## config.mk

```make
export PLATFORM = ihp-sg13g2
export DESIGN_NAME = em_rr_scheduler_flat
export DESIGN_NICKNAME = d
export VERILOG_FILES = /design/src/rtl/em_rr_scheduler_pkg.sv /design/src/rtl/em_rr_scheduler_if.sv /design/src/rtl/em_rr_arbiter.sv /design/src/rtl/em_rr_scheduler.sv /design/src/flat_wrapper.sv
export SDC_FILE = /design/constraint.sdc
export NUM_CORES = 1
export LEC_CHECK = 0
export BUFFER_PORTS_ARGS = -buffer_cell sg13g2_buf_2
export CAP_MARGIN = 20
export CORE_UTILIZATION = 50
export CTS_CLUSTER_DIAMETER = 40
export CTS_CLUSTER_SIZE = 4
export DETAILED_ROUTE_END_ITERATION = 16
export PLACE_DENSITY = 0.78
export RECOVER_POWER = 100
export SETUP_SLACK_MARGIN = 0.1
export SLEW_MARGIN = 20
export SYNTH_ARGS = -nofsm -noshare
export SYNTH_HDL_FRONTEND = slang
export SYNTH_HIERARCHICAL = 1
export SYNTH_SLANG_ARGS = --single-unit
```

## constraint.sdc

```tcl
create_clock -name i_clk -period 1.6 [get_ports i_clk]
set_input_delay 0.24 -clock i_clk [delete_from_list [all_inputs] [get_ports i_clk]]
set_output_delay 0.24 -clock i_clk [all_outputs]
set_load 0.03 [all_outputs]
```

## src/rtl/em_rr_scheduler_pkg.sv

```systemverilog
// Shared constants for the round-robin exponent/multiply engine scheduler:
// FSM state encoding, engine select encoding and engine data widths.
package em_rr_scheduler_pkg;

    // Engine data widths
    localparam int EM_P_W  = 30;
    localparam int EM_OP_W = 4;

    // Engine op select encoding
    localparam logic SEL_EXP = 1'b1;
    localparam logic SEL_MUL = 1'b0;

    // Scheduler FSM states
    localparam logic [2:0] S_IDLE    = 3'd0;
    localparam logic [2:0] S_LOAD    = 3'd1;
    localparam logic [2:0] S_START   = 3'd2;
    localparam logic [2:0] S_WAIT    = 3'd3;
    localparam logic [2:0] S_RELEASE = 3'd4;
    localparam logic [2:0] S_GAP     = 3'd5;

endpackage

```

## src/rtl/em_rr_scheduler_if.sv

```systemverilog
// Control/data bundle between the scheduler (master) and the shared
// exponent/multiply engine (slave).
interface em_rr_scheduler_if;
    import em_rr_scheduler_pkg::*;

    logic                load;
    logic                start;
    logic                select;
    logic [EM_OP_W-1:0]  a;
    logic [EM_OP_W-1:0]  b;
    logic                done;
    logic [EM_P_W-1:0]   p;

    modport master (output load, start, select, a, b, input done, p);
    modport slave  (input load, start, select, a, b, output done, p);

endinterface

```

## src/rtl/em_rr_arbiter.sv

```systemverilog
// Combinational round-robin next-grant logic: scans requests upward from
// i_ptr+1 (modulo N_REQ) and returns a one-hot grant plus its index.
module em_rr_arbiter #(
    parameter int N_REQ = 2,
    parameter int ID_W  = 2
) (
    input  logic [N_REQ-1:0] i_req,
    input  logic [ID_W-1:0]  i_ptr,
    output logic [N_REQ-1:0] o_gnt,
    output logic [ID_W-1:0]  o_idx,
    output logic             o_any
);

    logic [2*N_REQ-1:0] w_dbl;
    logic [N_REQ-1:0]   w_rot;

    // Rotate requests so bit 0 is the requester right after the pointer
    assign w_dbl = {i_req, i_req};
    assign w_rot = N_REQ'(w_dbl >> (int'(i_ptr) + 1));

    // Lowest set bit of the rotated vector wins; scan downward so it is written last
    always_comb begin
        // NOTE: every output of a combinational block gets a default first, otherwise a path that skips the assignment infers a latch.
        o_any = 1'b0;
        o_idx = '0;
        for (int j = N_REQ - 1; j >= 0; j--) begin
            if (w_rot[j]) begin
                o_any = 1'b1;
                o_idx = ID_W'((int'(i_ptr) + 1 + j) % N_REQ);
            end
        end
    end

    // Expand the winning index to a one-hot grant
    always_comb begin
        o_gnt = '0;
        for (int k = 0; k < N_REQ; k++) begin
            o_gnt[k] = o_any && (o_idx == ID_W'(k));
        end
    end

endmodule

```

## src/rtl/em_rr_scheduler.sv

```systemverilog
// Round-robin scheduler sharing one exponent/multiply engine among N_REQ
// requesters. Runs the engine load -> start -> wait-done -> release sequence
// for the winning requester and returns the tagged result with its latency.
module em_rr_scheduler
    import em_rr_scheduler_pkg::*;
#(
    parameter int N_REQ = 2,
    parameter int ID_W  = 2,
    parameter int LAT_W = 8
) (
    input  logic                   i_clk,
    input  logic                   i_rst_n,
    input  logic [N_REQ-1:0]       i_req,
    input  logic [4*N_REQ-1:0]     i_A,
    input  logic [4*N_REQ-1:0]     i_B,
    input  logic [N_REQ-1:0]       i_sel,
    output logic [N_REQ-1:0]       o_gnt,
    output logic                   o_rsp_valid,
    output logic [ID_W-1:0]        o_rsp_id,
    output logic [EM_P_W-1:0]      o_rsp_data,
    output logic [LAT_W-1:0]       o_rsp_lat,
    output logic                   o_busy,
    em_rr_scheduler_if.master      em_bus
);

    logic [2:0]          r_state;
    logic [ID_W-1:0]     r_ptr;
    logic [ID_W-1:0]     r_id;
    logic [EM_OP_W-1:0]  r_a;
    logic [EM_OP_W-1:0]  r_b;
    logic                r_sel;
    logic [LAT_W-1:0]    r_lat;
    logic                r_rsp_valid;
    logic [ID_W-1:0]     r_rsp_id;
    logic [EM_P_W-1:0]   r_rsp_data;
    logic [LAT_W-1:0]    r_rsp_lat;

    logic [N_REQ-1:0]    w_arb_gnt;
    logic [ID_W-1:0]     w_arb_idx;
    logic                w_arb_any;
    logic                w_idle;
    logic                w_take;
    logic                w_done_hit;
    logic [EM_OP_W-1:0]  w_a;
    logic [EM_OP_W-1:0]  w_b;
    logic                w_sel;
    logic [LAT_W-1:0]    w_lat_inc;

    em_rr_arbiter #(
        .N_REQ (N_REQ),
        .ID_W  (ID_W)
    ) u_arbiter (
        .i_req (i_req),
        .i_ptr (r_ptr),
        .o_gnt (w_arb_gnt),
        .o_idx (w_arb_idx),
        .o_any (w_arb_any)
    );

    assign w_idle     = (r_state == S_IDLE);
    assign w_take     = w_idle && w_arb_any;
    assign w_done_hit = (r_state == S_WAIT) && em_bus.done;
    assign w_lat_inc  = (&r_lat) ? r_lat : r_lat + LAT_W'(1);

    // Pick the winner's operands; other requesters' operands are never sampled
    always_comb begin
        w_a   = '0;
        w_b   = '0;
        w_sel = SEL_MUL;
        for (int k = 0; k < N_REQ; k++) begin
            if (w_arb_gnt[k]) begin
                w_a   = i_A[4*k +: 4];
                w_b   = i_B[4*k +: 4];
                w_sel = i_sel[k];
            end
        end
    end

    // Job FSM: arbitrate in IDLE, latch the job, then step the engine protocol
    always_ff @(posedge i_clk or negedge i_rst_n) begin
        // NOTE: sequential state uses non-blocking assignments so every register samples pre-edge values and blocks can't race each other.
        if (!i_rst_n) begin
            r_state <= S_IDLE;
            r_ptr   <= ID_W'(N_REQ - 1);
            r_id    <= '0;
            r_a     <= '0;
            r_b     <= '0;
            r_sel   <= SEL_MUL;
        end else begin
            case (r_state)
                S_IDLE: begin
                    if (w_take) begin
                        r_ptr   <= w_arb_idx;
                        r_id    <= w_arb_idx;
                        r_a     <= w_a;
                        r_b     <= w_b;
                        r_sel   <= w_sel;
                        r_state <= S_LOAD;
                    end
                end
                S_LOAD:    r_state <= S_START;
                S_START:   r_state <= S_WAIT;
                S_WAIT:    if (em_bus.done) r_state <= S_RELEASE;
                S_RELEASE: r_state <= S_GAP;
                S_GAP:     r_state <= S_IDLE;
                default:   r_state <= S_IDLE;
            endcase
        end
    end

    // Saturating count of WAIT cycles, cleared when the engine is started
    always_ff @(posedge i_clk or negedge i_rst_n) begin
        if (!i_rst_n) begin
            r_lat <= '0;
        end else if (r_state == S_START) begin
            r_lat <= '0;
        end else if (r_state == S_WAIT) begin
            r_lat <= w_lat_inc;
        end
    end

    // Capture the engine result on the first done seen in WAIT
    always_ff @(posedge i_clk or negedge i_rst_n) begin
        if (!i_rst_n) begin
            r_rsp_valid <= 1'b0;
            r_rsp_id    <= '0;
            r_rsp_data  <= '0;
            r_rsp_lat   <= '0;
        end else begin
            r_rsp_valid <= w_done_hit;
            if (w_done_hit) begin
                r_rsp_id   <= r_id;
                r_rsp_data <= em_bus.p;
                r_rsp_lat  <= w_lat_inc;
            end
        end
    end

    assign o_gnt       = w_idle ? w_arb_gnt : '0;
    assign o_busy      = !w_idle;
    assign o_rsp_valid = r_rsp_valid;
    assign o_rsp_id    = r_rsp_id;
    assign o_rsp_data  = r_rsp_data;
    assign o_rsp_lat   = r_rsp_lat;

    // Start is high in START (kick off) and RELEASE (return engine to idle) only;
    // select is held while the engine owns the job since it samples it in FINISH
    assign em_bus.load   = (r_state == S_LOAD);
    assign em_bus.start  = (r_state == S_START) || (r_state == S_RELEASE);
    assign em_bus.select = !w_idle && r_sel;
    assign em_bus.a      = r_a;
    assign em_bus.b      = r_b;

endmodule

```

## src/flat_wrapper.sv

```systemverilog
// flat-port wrapper written by rule: the top's interface ports become plain ports
module em_rr_scheduler_flat import em_rr_scheduler_pkg::*;
#(
    parameter int N_REQ = 2,
    parameter int ID_W  = 2,
    parameter int LAT_W = 8
)
  (i_clk, i_rst_n, i_req, i_A, i_B, i_sel, o_gnt, o_rsp_valid, o_rsp_id, o_rsp_data, o_rsp_lat, o_busy, em_bus_load, em_bus_start, em_bus_select, em_bus_a, em_bus_b, em_bus_done, em_bus_p);
  em_rr_scheduler_if em_bus_i ();
  input  logic i_clk;
  input  logic i_rst_n;
  input  logic [N_REQ-1:0] i_req;
  input  logic [4*N_REQ-1:0] i_A;
  input  logic [4*N_REQ-1:0] i_B;
  input  logic [N_REQ-1:0] i_sel;
  output logic [N_REQ-1:0] o_gnt;
  output logic o_rsp_valid;
  output logic [ID_W-1:0] o_rsp_id;
  output logic [EM_P_W-1:0] o_rsp_data;
  output logic [LAT_W-1:0] o_rsp_lat;
  output logic o_busy;
  output wire logic [$bits(em_bus_i.load)-1:0] em_bus_load;
  output wire logic [$bits(em_bus_i.start)-1:0] em_bus_start;
  output wire logic [$bits(em_bus_i.select)-1:0] em_bus_select;
  output wire logic [$bits(em_bus_i.a)-1:0] em_bus_a;
  output wire logic [$bits(em_bus_i.b)-1:0] em_bus_b;
  input wire logic [$bits(em_bus_i.done)-1:0] em_bus_done;
  input wire logic [$bits(em_bus_i.p)-1:0] em_bus_p;
  assign em_bus_load = em_bus_i.load;
  assign em_bus_start = em_bus_i.start;
  assign em_bus_select = em_bus_i.select;
  assign em_bus_a = em_bus_i.a;
  assign em_bus_b = em_bus_i.b;
  assign em_bus_i.done = em_bus_done;
  assign em_bus_i.p = em_bus_p;
  em_rr_scheduler #(.N_REQ(N_REQ), .ID_W(ID_W), .LAT_W(LAT_W)) u_core (.i_clk(i_clk), .i_rst_n(i_rst_n), .i_req(i_req), .i_A(i_A), .i_B(i_B), .i_sel(i_sel), .o_gnt(o_gnt), .o_rsp_valid(o_rsp_valid), .o_rsp_id(o_rsp_id), .o_rsp_data(o_rsp_data), .o_rsp_lat(o_rsp_lat), .o_busy(o_busy), .em_bus(em_bus_i));
endmodule
```

==> results of run 1 <==
==> worst paths after layout <==
check / start / depth (start not counted) / slack [ns] / end
worst min-delay path: em_bus_done / 2 / 0.09 / u_core/r_state[0]
worst max register to register: u_core/r_state[1] / 6 / 0.24 / u_core/o_rsp_data[7]
max in group asynchronous: i_rst_n / 3 / 0.85 / u_core/o_rsp_lat[1]
worst min register to register: u_core/o_rsp_lat[6] / 2 / 0.28 / u_core/o_rsp_lat[6]
worst max-delay path: u_core/r_state[1] / 6 / 0.24 / u_core/o_rsp_data[7]
min in group asynchronous: i_rst_n / 1 / 0.18 / u_core/em_bus.a[2]
==> logic make-up after synthesis <==
family                 share of synthesized area (%)
AO/OA/AOI/OAI                                   10.4
XOR/XNOR                                       0.862
buffers and inverters                           4.02
flip-flops                                      62.1
multiplexers                                    11.9
other                                          0.144
AND/OR/NAND/NOR                                 10.6
==> stage by stage <==
step                      hold slack [ns]  area [um^2]  util (%)
after floorplan                     0.260         5050         -
after global placement              0.271         6070      61.9
after detailed placement            0.275         6070      61.9
after CTS                          0.0785         6460      65.9
after global routing               0.0703         6340      64.7
final                              0.0859         6340      64.7
==> layer usage <==
layer	global-route usage, %	routed length (um)
Metal2	19.4	5050
Metal3	11.5	4300
Metal5	0	0
Metal4	0	252
==> cell usage in the layout, fill, tap and decap left out, types with 2 or more instances in the layout <==
cell      count
a21oi_1       9
a22oi_1      14
and2_1        6
and3_1        2
buf_1        79
buf_2        51
buf_8        17
dfrbpq_1     64
inv_1        10
mux2_1       33
nand2_1      21
nand2b_1      3
nand3_1       5
nand4_1       3
nor2_1        8
nor2b_1       4
nor3_1        3
o21ai_1      29
or2_1         3
xor2_1        2
==> sequential cells by signal, summed over array words and instances, names as in the netlist, 2 cells and up <==
name and count:
u_core/em_bus.a 4, u_core/em_bus.b 4, u_core/o_rsp_data 30, u_core/o_rsp_id 2, u_core/o_rsp_lat 8, u_core/r_lat 8
u_core/r_ptr 2, u_core/r_state 3
==> critical path: cells and delay by family, from the launching register on <==
| kind | cells | cell delay [ns] |
|---|---|---|
| simple gates | 2 | 0.35 |
| flops | 1 | 0.25 |
| mux | 1 | 0.21 |
| buf+inv | 3 | 0.42 |
==> area by class of cell <==
cell class	count	area [um^2]	area share (%)
timing repair buffer	131	1060	16.7
tie	1	7.26	0.114
clock buffer	17	392	6.18
sequential	64	3140	49.4
inverter	10	54.4	0.858
multi-input combinational	151	1700	26.7
==> power groups by stage <==
| stage | clock network [mW] | registers, mW | logic, mW |
|---|---|---|---|
| 3_3_place_gp | 0 | 3.32 | 1.95 |
| 5_1_grt | 1.26 | 3.37 | 2.01 |
| 2_1_floorplan | 0 | 3.77 | 0.857 |
| 4_1_cts | 1.19 | 3.32 | 2.00 |
| 3_5_place_dp | 0 | 3.34 | 1.99 |
| 6_report | 1.16 | 3.30 | 1.85 |
==> out/qor.csv, run 1 <==
stage,metric,value,unit
logic_synthesis,synth_area_leaders,"dfrbpq_1 (62%), mux2_1 (12%), o21ai_1 (5.2%), nand2_1 (3.0%), a22oi_1 (3.0%)",
floorplanning,fp.dieH,135,um
sta,drv_fanout,1,
power,p_leak,256,nW
clocking,post-cts-setup-buffer-count,0,
detailed_routing,drc,0,
global_route,antenna_found_initial,0,
power,seq_power_share,52.3,%
floorplanning,die_w,135,um
critical_path,cp-start-kind,flip-flop,
final_layout,antenna_cells,0,
logic_synthesis,yosysTopAreaCell,dfrbpq_1,
logic_synthesis,yosysSeqAreaShare,62.1,%
floorplanning,die_area,18400,um^2
power,power.total,6.31,mW
floorplanning,num_rows,26,
logic_synthesis,yosysWarnings,5,
sta,rsz0062_at_grt,false,
placement,port-buffer-count,107,
global_route,grt_pass1_wl,14800,um
final_layout,layout.nets,429,
clocking,clk_latency,0.33,ns
final_layout,layout-drive-gt1-share,19.0,%
floorplanning,initial_core_util,51.5,%
logic_synthesis,synth_top_area_share,62.1,%
clocking,cts_buffers,17,
floorplanning,coreArea,9810,um^2
detailed_routing,detail_route.first_pass.iterations,4,
status,status,"finished, violations left",
final_layout,layoutNonFillerInstCount,374,
power,vdd_ir_drop_max,0.00710,V
power,pwr_density_cell,995,nW/um^2
logic_synthesis,synth_area,5050,um^2
logic_synthesis,synthFlopType,dfrbpq_1,
power,intPower,4.52,mW
clocking,tritoncts,built,
sta,period_minus_slack,1.36,ns
global_route,grt_overflow,0,
logic_synthesis,avgSynthCellArea,21.1,um^2
status,violations,fanout limit,
detailed_routing,drt-total-wl,9610,um
sta,skew,0.00309,ns
clocking,ctsHoldBuffers,0,
clocking,cts-root-buf,buf_4,
critical_path,cp.required,1.81,ns
sta,finalWorstSetupSlack,0.241,ns
global_route,track_usage,7.51,%
job,cap_violations,0,
detailed_routing,route.vias.total,2125,
global_route,grt_max_degree,17,
critical_path,crit_type,flip-flop to flip-flop,
floorplanning,tap_cells,0,
sta,max_clock_freq,0.736,GHz
power,p_comb_share,29.3,%
sta,report.final.slew_viol_count,0,
logic_synthesis,synth_cell_types,28,
critical_path,cpMaxStageDelayCell,dfrbpq_1,
logic_synthesis,synthMostInstantiatedCell,dfrbpq_1,
detailed_routing,drt_iter0_drc,100,
placement,hpwl,7690,um
floorplanning,design.portCount,108,
placement,gp_congestion,0.490,
clocking,cts.repair.resized,0,
clocking,clk_pin_slew_worst_paths,0.03,ns
sta,finalHoldViolations,0,
detailed_routing,wl_per_cell,25.7,um
critical_path,arrival,1.57,ns
clocking,cts_sinks,64,
power,clkPwrFrac,18.4,%
clocking,htree_levels,4,
sta,worst_pin_slew,0.338,ns
placement,place_inst,357,
placement,pre_cts_ws,0.268,ns
clocking,cts.path.max_buffers,2,
final_layout,area_growth,25.7,%
power,p_switching,1.79,mW
logic_synthesis,syn_nets,292,
critical_path,crit_path_max_incr_delay,0.25,ns
min_path,min_path_type,primary input to flip-flop,
logic_synthesis,synth_top_cells_by_count,"dfrbpq_1 (64), mux2_1 (33), o21ai_1 (29)",
sta,relSlewSlack,86.5,%
sta,post-route-period-util,84.9,%
detailed_routing,postRouteAntennaNets,0,
sta,setup_viol,0,
final_layout,nFillCells,491,
detailed_routing,viasPerCell,5.68,
power,swShare,28.4,%
global_route,grt_pass1_vias,2239,
critical_path,end_kind,flip-flop,
logic_synthesis,synth_seq_cells,64,
sta,setup_tns,0,ns
critical_path,worstPathCellList,"nor2b_2, nand3_1, inv_1, buf_8, buf_1, mux2_1",
critical_path,cp_max_fo,8,
logic_synthesis,synthCells,239,
Power figures use the tool's default switching activity.
==> run 2, diff against run 1 <==
--- a/config.mk
+++ b/config.mk
@@ -7,11 +7,11 @@
 export LEC_CHECK = 0
 export BUFFER_PORTS_ARGS = -buffer_cell sg13g2_buf_2
 export CAP_MARGIN = 20
-export CORE_UTILIZATION = 50
+export CORE_UTILIZATION = 46
 export CTS_CLUSTER_DIAMETER = 40
 export CTS_CLUSTER_SIZE = 4
 export DETAILED_ROUTE_END_ITERATION = 16
-export PLACE_DENSITY = 0.78
+export PLACE_DENSITY = 0.75
 export RECOVER_POWER = 100
 export SETUP_SLACK_MARGIN = 0.1
 export SLEW_MARGIN = 20
==> constraint.sdc (replaced) <==
create_clock -name i_clk -period 1.1 [get_ports i_clk]
set_input_delay 0.165 -clock i_clk [delete_from_list [all_inputs] [get_ports i_clk]]
set_output_delay 0.165 -clock i_clk [all_outputs]
set_load 0.03 [all_outputs]
==> out/qor.csv, run 2 (synthesis results as in run 1) <==
stage,metric,value,unit,change
floorplanning,design.portCount,108,,unchanged
placement,pre_cts_ws,0.0143,ns,-0.253 ns
detailed_routing,drt_iter0_drc,125,,+25%
placement,hpwl,8160,um,+6.2%
critical_path,worstRegToRegCells,5,,-1
sta,relSlewSlack,90.3,%,+3.8 points
global_route,antenna_found_initial,0,,unchanged
floorplanning,fp.dieH,140,um,+3.2%
power,pwr_density_cell,1410,nW/um^2,+41%
floorplanning,tap_cells,0,,unchanged
sta,report.final.slew_viol_count,0,,unchanged
detailed_routing,postRouteAntennaNets,0,,unchanged
final_layout,area_growth,44.1,%,
min_path,min_path_type,primary input to flip-flop,,
detailed_routing,drc,0,,unchanged
floorplanning,initial_core_util,47.5,%,-4.0 points
sta,setup_viol,2,,+2
floorplanning,num_rows,27,,+3.8%
sta,period_minus_slack,1.12,ns,
detailed_routing,drt-total-wl,10900,um,+13%
status,violations,"fanout limit, setup timing",,
detailed_routing,detail_route.first_pass.iterations,4,,unchanged
critical_path,end_kind,primary output,,
min_path,worstHoldPathCells,2,,unchanged
global_route,grt_overflow,0,,unchanged
final_layout,layout.nets,477,,+11%
clocking,cts-root-buf,buf_4,,
sta,drv_fanout,1,,unchanged
clocking,cts.path.max_buffers,2,,unchanged
floorplanning,coreArea,10600,um^2,+8.3%
critical_path,cp_max_fo,5,,-3
clocking,tritoncts,built,,
sta,finalWorstSetupSlack,-0.0174,ns,-0.258 ns
sta,post-route-period-util,102,%,
clocking,cts_sinks,64,,unchanged
sta,worst_pin_slew,0.244,ns,-0.0942 ns
final_layout,most-common-layout-cells,"buf_2 (108), buf_1 (64), dfrbpq_1 (59), mux2_1 (33), o21ai_1 (29)",,
global_route,grt_pass1_vias,2429,,+8.5%
sta,rsz0062_at_grt,true,,
detailed_routing,wl_per_cell,24.9,um,-2.9%
status,status,"finished, violations left",,
final_layout,layout-drive-gt1-share,35.5,%,+16 points
final_layout,antenna_cells,0,,unchanged
floorplanning,die_w,140,um,+3.2%
critical_path,cp.required,0.94,ns,-0.87 ns
power,p_leak,270,nW,+5.6%
detailed_routing,route.vias.total,2389,,+12%
sta,finalHoldViolations,0,,unchanged
global_route,track_usage,7.77,%,+0.26 points
power,vdd_ir_drop_max,0.00940,V,+32%
critical_path,arrival,0.95,ns,-0.62 ns
power,power.total,10.2,mW,+62%
critical_path,cp-start-kind,flip-flop,,
final_layout,layout_commonest_cell,buf_2,,
final_layout,largest_register_ff_count,30,,unchanged
job,cap_violations,0,,unchanged
final_layout,nFillCells,505,,+2.9%
critical_path,crit_type,flip-flop to primary output,,
sta,skew,0.00251,ns,-0.000582 ns
floorplanning,die_area,19500,um^2,+6.4%
sta,max_clock_freq,0.895,GHz,
placement,gp_congestion,0.594,,+21%
clocking,cts_buffers,17,,unchanged
clocking,clk_latency,0.33,ns,about the same
clocking,clk_pin_slew_worst_paths,0.03,ns,about the same
detailed_routing,viasPerCell,5.47,,-3.8%
global_route,grt_pass1_wl,16500,um,+11%
global_route,grt_max_degree,17,,unchanged
placement,port-buffer-count,107,,unchanged
clocking,htree_levels,4,,unchanged
## run 2: cell types whose count changed in the layout (fill, tap and decap cells not counted), sizes merged
cell	before	now
buf	148	203
dlygate4sd3	0	8
## run 2: worst max-delay path, stage by stage (launching register included)
cell      delay [ns]
dfrbpq_2        0.19
nor3_2          0.11
buf_2           0.12
and2_1          0.11
buf_8           0.08
## run 2: stage by stage
| stage | setup TNS [ns] | utilization [%] | hold slack [ns] | instances | area [um^2] |
|---|---|---|---|---|---|
| after detailed placement | 0 | 58.4 | 0.278 | 375 | 6210 |
| final | -0.0317 | 68.4 | 0.0269 | 437 | 7280 |
| after global routing | -0.436 | 68.4 | 0.000784 | 437 | 7280 |
| after CTS | -0.0899 | 66.0 | 0.00864 | 422 | 7020 |
| after floorplan | 0 | - | 0.248 | 239 | 5090 |
| after global placement | 0 | 58.4 | 0.271 | 375 | 6210 |
## run 2: where the power goes
group	internal (mW)	switching, mW
Clock	1.25	0.676
Combinational	1.63	1.89
Sequential	4.47	0.321
Total	7.34	2.89
## run 2: final timing paths
check | start | endpoint | slack [ns]
worst min register to register | u_core/em_bus.a[3] | u_core/em_bus.a[3] | 0.28
max in group asynchronous | i_rst_n | u_core/o_rsp_data[11] | 0.43
worst min-delay path | em_bus_p[2] | u_core/o_rsp_data[2] | 0.03
min in group asynchronous | i_rst_n | u_core/r_state[2] | 0.15
worst max register to register | u_core/r_ptr[1] | u_core/r_sel | 0.09
worst max-delay path | u_core/r_state[1] | o_gnt[0] | -0.02
## run 2: area by class of cell
cell class                 instances  area [um^2]  share of cell area [%]
inverter                          10         72.6                   0.998
sequential                        64         3140                    43.2
tie                                1         7.26                  0.0998
timing repair buffer             179         1830                    25.1
multi-input combinational        151         1730                    23.7
clock buffer                      32          501                    6.88
## run 2: routing by layer
layer	routed length, um	GRT usage [%]
Metal2	5850	19.7
Metal5	0	0
Metal4	104	0
Metal3	4940	12.3
## run 2: timing repair
action                                 CTS  global route
endpoints found under the hold margin    1             7
setup buffers                           14             8
pin swaps                                8             6
gates resized for setup                 37            16
setup endpoints to repair               51            59
hold buffers                             1             7
==> run 3, diff against run 2 <==
--- a/config.mk
+++ b/config.mk
@@ -7,15 +7,14 @@
 export LEC_CHECK = 0
 export BUFFER_PORTS_ARGS = -buffer_cell sg13g2_buf_2
 export CAP_MARGIN = 20
-export CORE_UTILIZATION = 46
+export CORE_UTILIZATION = 45
 export CTS_CLUSTER_DIAMETER = 40
 export CTS_CLUSTER_SIZE = 4
 export DETAILED_ROUTE_END_ITERATION = 16
-export PLACE_DENSITY = 0.75
+export PLACE_DENSITY = 0.74
 export RECOVER_POWER = 100
 export SETUP_SLACK_MARGIN = 0.1
 export SLEW_MARGIN = 20
 export SYNTH_ARGS = -nofsm -noshare
 export SYNTH_HDL_FRONTEND = slang
-export SYNTH_HIERARCHICAL = 1
 export SYNTH_SLANG_ARGS = --single-unit
==> out/qor.csv, run 3 <==
stage,metric,value,unit,change
sta,period_minus_slack,1.22,ns,+0.106 ns
detailed_routing,drt_iter0_drc,114,,-8.8%
floorplanning,coreArea,10600,um^2,-0.46%
logic_synthesis,synth_top_area_share,62.1,%,about the same
floorplanning,die_area,19400,um^2,-0.73%
min_path,worstHoldPathCells,2,,unchanged
final_layout,area_growth,49.1,%,
logic_synthesis,synth_top_cells_by_count,"dfrbpq_1 (62), mux2_1 (33), o21ai_1 (25)",,
logic_synthesis,synth_area_leaders,"dfrbpq_1 (62%), mux2_1 (12%), o21ai_1 (4.6%), a22oi_1 (2.7%), nand2_1 (2.2%)",,
critical_path,crit_type,flip-flop to primary output,,
logic_synthesis,yosysSeqAreaShare,62.1,%,about the same
logic_synthesis,synth_area,4890,um^2,-3.1%
clocking,cts_buffers,17,,unchanged
sta,worst_pin_slew,0.232,ns,-0.0122 ns
power,seq_power_share,44.6,%,-2.2 points
placement,placed_area,6060,um^2,-2.4%
min_path,min_path_type,primary input to flip-flop,,
floorplanning,num_rows,27,,unchanged
logic_synthesis,yosysTopAreaCell,dfrbpq_1,,
logic_synthesis,yosysWarnings,1,,-4
logic_synthesis,syn_nets,282,,-3.4%
floorplanning,tap_cells,0,,unchanged
final_layout,design_area,7290,um^2,+0.25%
placement,hpwl,7820,um,-4.2%
detailed_routing,detail_route.first_pass.iterations,4,,unchanged
global_route,grt_pass1_wl,16400,um,-0.48%
detailed_routing,postRouteAntennaNets,0,,unchanged
global_route,grt_pass1_vias,2428,,-0.041%
global_route,grt_max_degree,17,,unchanged
global_route,use_metal4,0,%,unchanged
power,power.total,10.4,mW,+1.5%
status,status,"finished, violations left",,
job,cap_violations,0,,unchanged
final_layout,layout.nets,471,,-1.3%
sta,finalHoldViolations,0,,unchanged
placement,gp_congestion,0.512,,-14%
power,vdd_ir_drop_max,0.0281,V,+200%
sta,post-route-period-util,111,%,+9.7 points
status,violations,"fanout limit, setup timing",,
critical_path,cp_max_fo,5,,unchanged
critical_path,end_kind,primary output,,
sta,whs,0.0226,ns,-0.00428 ns
global_route,antenna_found_initial,0,,unchanged
final_layout,layout_commonest_cell,buf_2,,
floorplanning,fp.dieH,139,um,-0.36%
global_route,grtUsagemetal2,19.5,%,-0.27 points
detailed_routing,drc,0,,unchanged
critical_path,r2r_setup_slack,-0.12,ns,-0.21 ns
clocking,cts_sinks,62,,-3.1%
critical_path,rr_startpoint,u_core.r_state[1],,
clocking,cts-root-buf,buf_4,,
detailed_routing,viasPerCell,5.59,,+2.3%
final_layout,layoutNonFillerInstCount,431,,-1.4%
global_route,grt.metal3_usage,12.0,%,-0.23 points
power,p_switching,2.93,mW,+1.3%
final_layout,layout-drive-gt1-share,40.4,%,+4.9 points
power,p_comb_share,37.2,%,+2.8 points
sta,rsz0062_at_grt,true,,
placement,port-buffer-count,106,,-0.93%
detailed_routing,drt-total-wl,11100,um,+1.7%
logic_synthesis,synth_seq_cells,62,,-3.1%
sta,max_clock_freq,0.817,GHz,-8.7%
sta,skew,0.00587,ns,+0.00336 ns
power,pwr_density_cell,1420,nW/um^2,+1.3%
final_layout,antenna_cells,0,,unchanged
global_route,grt_busiest_layer,Metal2,,
min_path,hp-start,em_bus_p[1],,
power,p_leak,269,nW,-0.23%
clocking,clk_latency,0.33,ns,about the same
final_layout,fin_util,68.9,%,+0.49 points
critical_path,rr_endpoint,u_core.r_id[0],,
global_route,track_usage,7.64,%,-0.13 points
logic_synthesis,synth_cell_types,27,,-3.6%
detailed_routing,wl_per_cell,25.7,um,+3.1%
floorplanning,die_w,139,um,-0.36%
sta,finalWorstSetupSlack,-0.124,ns,-0.106 ns
clocking,htree_levels,4,,unchanged
clocking,clk_pin_slew_worst_paths,0.03,ns,about the same
power,intPower,7.46,mW,+1.6%
sta,report.final.slew_viol_count,0,,unchanged
power,clkPwrFrac,18.2,%,-0.6 points
final_layout,most-common-layout-cells,"buf_2 (112), buf_1 (58), dfrbpq_1 (55), mux2_1 (33), buf_8 (32)",,
sta,drv_fanout,1,,unchanged
detailed_routing,route.vias.total,2411,,+0.92%
logic_synthesis,avgSynthCellArea,21.4,um^2,+1.1%
global_route,grt_overflow,0,,unchanged
power,swShare,28.2,%,-0.063 points
sta,setup_viol,16,,+14
final_layout,largest_register_ff_count,30,,unchanged
min_path,holdPathEnd,u_core.o_rsp_data[1],,
critical_path,cp.required,0.94,ns,about the same
logic_synthesis,synthFlopType,dfrbpq_1,,
floorplanning,initial_core_util,46.2,%,-1.3 points
critical_path,cp-start-kind,flip-flop,,
sta,relSlewSlack,90.8,%,+0.49 points
floorplanning,design.portCount,108,,unchanged
critical_path,arrival,1.06,ns,+0.11 ns
logic_synthesis,synthCells,229,,-4.2%
logic_synthesis,synthMostInstantiatedCell,dfrbpq_1,,
clocking,cts.path.max_buffers,2,,unchanged
clocking,tritoncts,built,,
placement,place_inst,357,,-4.8%
critical_path,worstRegToRegCells,12,,+7
-- run 3: cell types whose count changed after synthesis, moves of 2 or more --
| cell | delta |
|---|---|
| a22oi_1 | -2 |
| nor2b_1 | -2 |
| and3_1 | +2 |
| nand4_1 | +3 |
| nand2_1 | -6 |
| a21o_1 | +2 |
| a21oi_1 | +3 |
| o21ai_1 | -4 |
| buf_1 | -2 |
| or2_1 | -2 |
| dfrbpq_1 | -2 |
| nor3_1 | +2 |
| xor2_1 | -2 |
| inv_1 | -2 |
-- run 3: through the flow --
step	worst slack [ns]	TNS, ns
6_report	-0.124	-0.823
5_1_grt	-0.190	-2.56
4_1_cts	-0.0798	-0.391
3_5_place_dp	0.0332	0
3_3_place_gp	0.0949	0
2_1_floorplan	0.136	0
-- run 3: kinds of logic after synthesis --
family / after synthesis / share of synthesized area, %
flip-flops: 62 / 62.1
AND/OR/NAND/NOR: 60 / 11.1
AO/OA/AOI/OAI: 52 / 10.3
multiplexers: 33 / 12.2
buffers and inverters: 20 / 3.82
XOR/XNOR: 1 / 0.297
other: 1 / 0.148
-- run 3: power by group through the flow --
stage	Clock (mW)	Sequential [mW]	Combinational (mW)
global route	2.02	4.71	4.14
global placement	0	4.63	2.97
floorplan	0	5.33	1.19
detailed placement	0	4.65	3.01
CTS	1.93	4.64	3.38
finish	1.89	4.63	3.86
-- run 3: critical path, stage by stage, from the launching register on --
cell      delay [ns]
dfrbpq_2        0.19
buf_8           0.08
nor3_2          0.10
buf_2           0.11
buf_1           0.07
buf_2           0.08
inv_4           0.03
buf_8           0.08
-- run 3: timing repair --
action,4_1_cts,5_1_grt
pin swaps,13,11
endpoints found under the hold margin,1,2
endpoints found under the setup margin,21,52
setup buffers,23,16
hold buffers,1,2
gates resized for setup,29,44
-- run 3: worst max path at each step --
stage | startpoint | endpoint | cells after the start
2_1_floorplan | u_core.r_state[1] | u_core.o_rsp_data[10] | 5
3_3_place_gp | u_core.r_state[1] | u_core.o_rsp_data[1] | 5
3_5_place_dp | u_core.r_state[1] | u_core.o_rsp_data[3] | 5
4_1_cts | u_core.r_state[1] | o_gnt[0] | 5
5_1_grt | u_core.r_state[1] | o_busy | 7
6_report | u_core.r_state[1] | o_busy | 7
-- run 3: final cells by class --
cell class | count | area, um^2
fill | 499 | 3290
clock inverter | 2 | 10.9
multi-input combinational | 146 | 1710
inverter | 8 | 54.4
timing repair buffer | 182 | 1980
clock buffer | 30 | 486
sequential | 62 | 3050
tie | 1 | 7.26
-- run 3: layer usage --
metal / wire, um / share of wire (%)
Metal3: 4820 / 43
Metal2: 5910 / 53
Metal5: 0 / 0
Metal4: 352 / 3.2
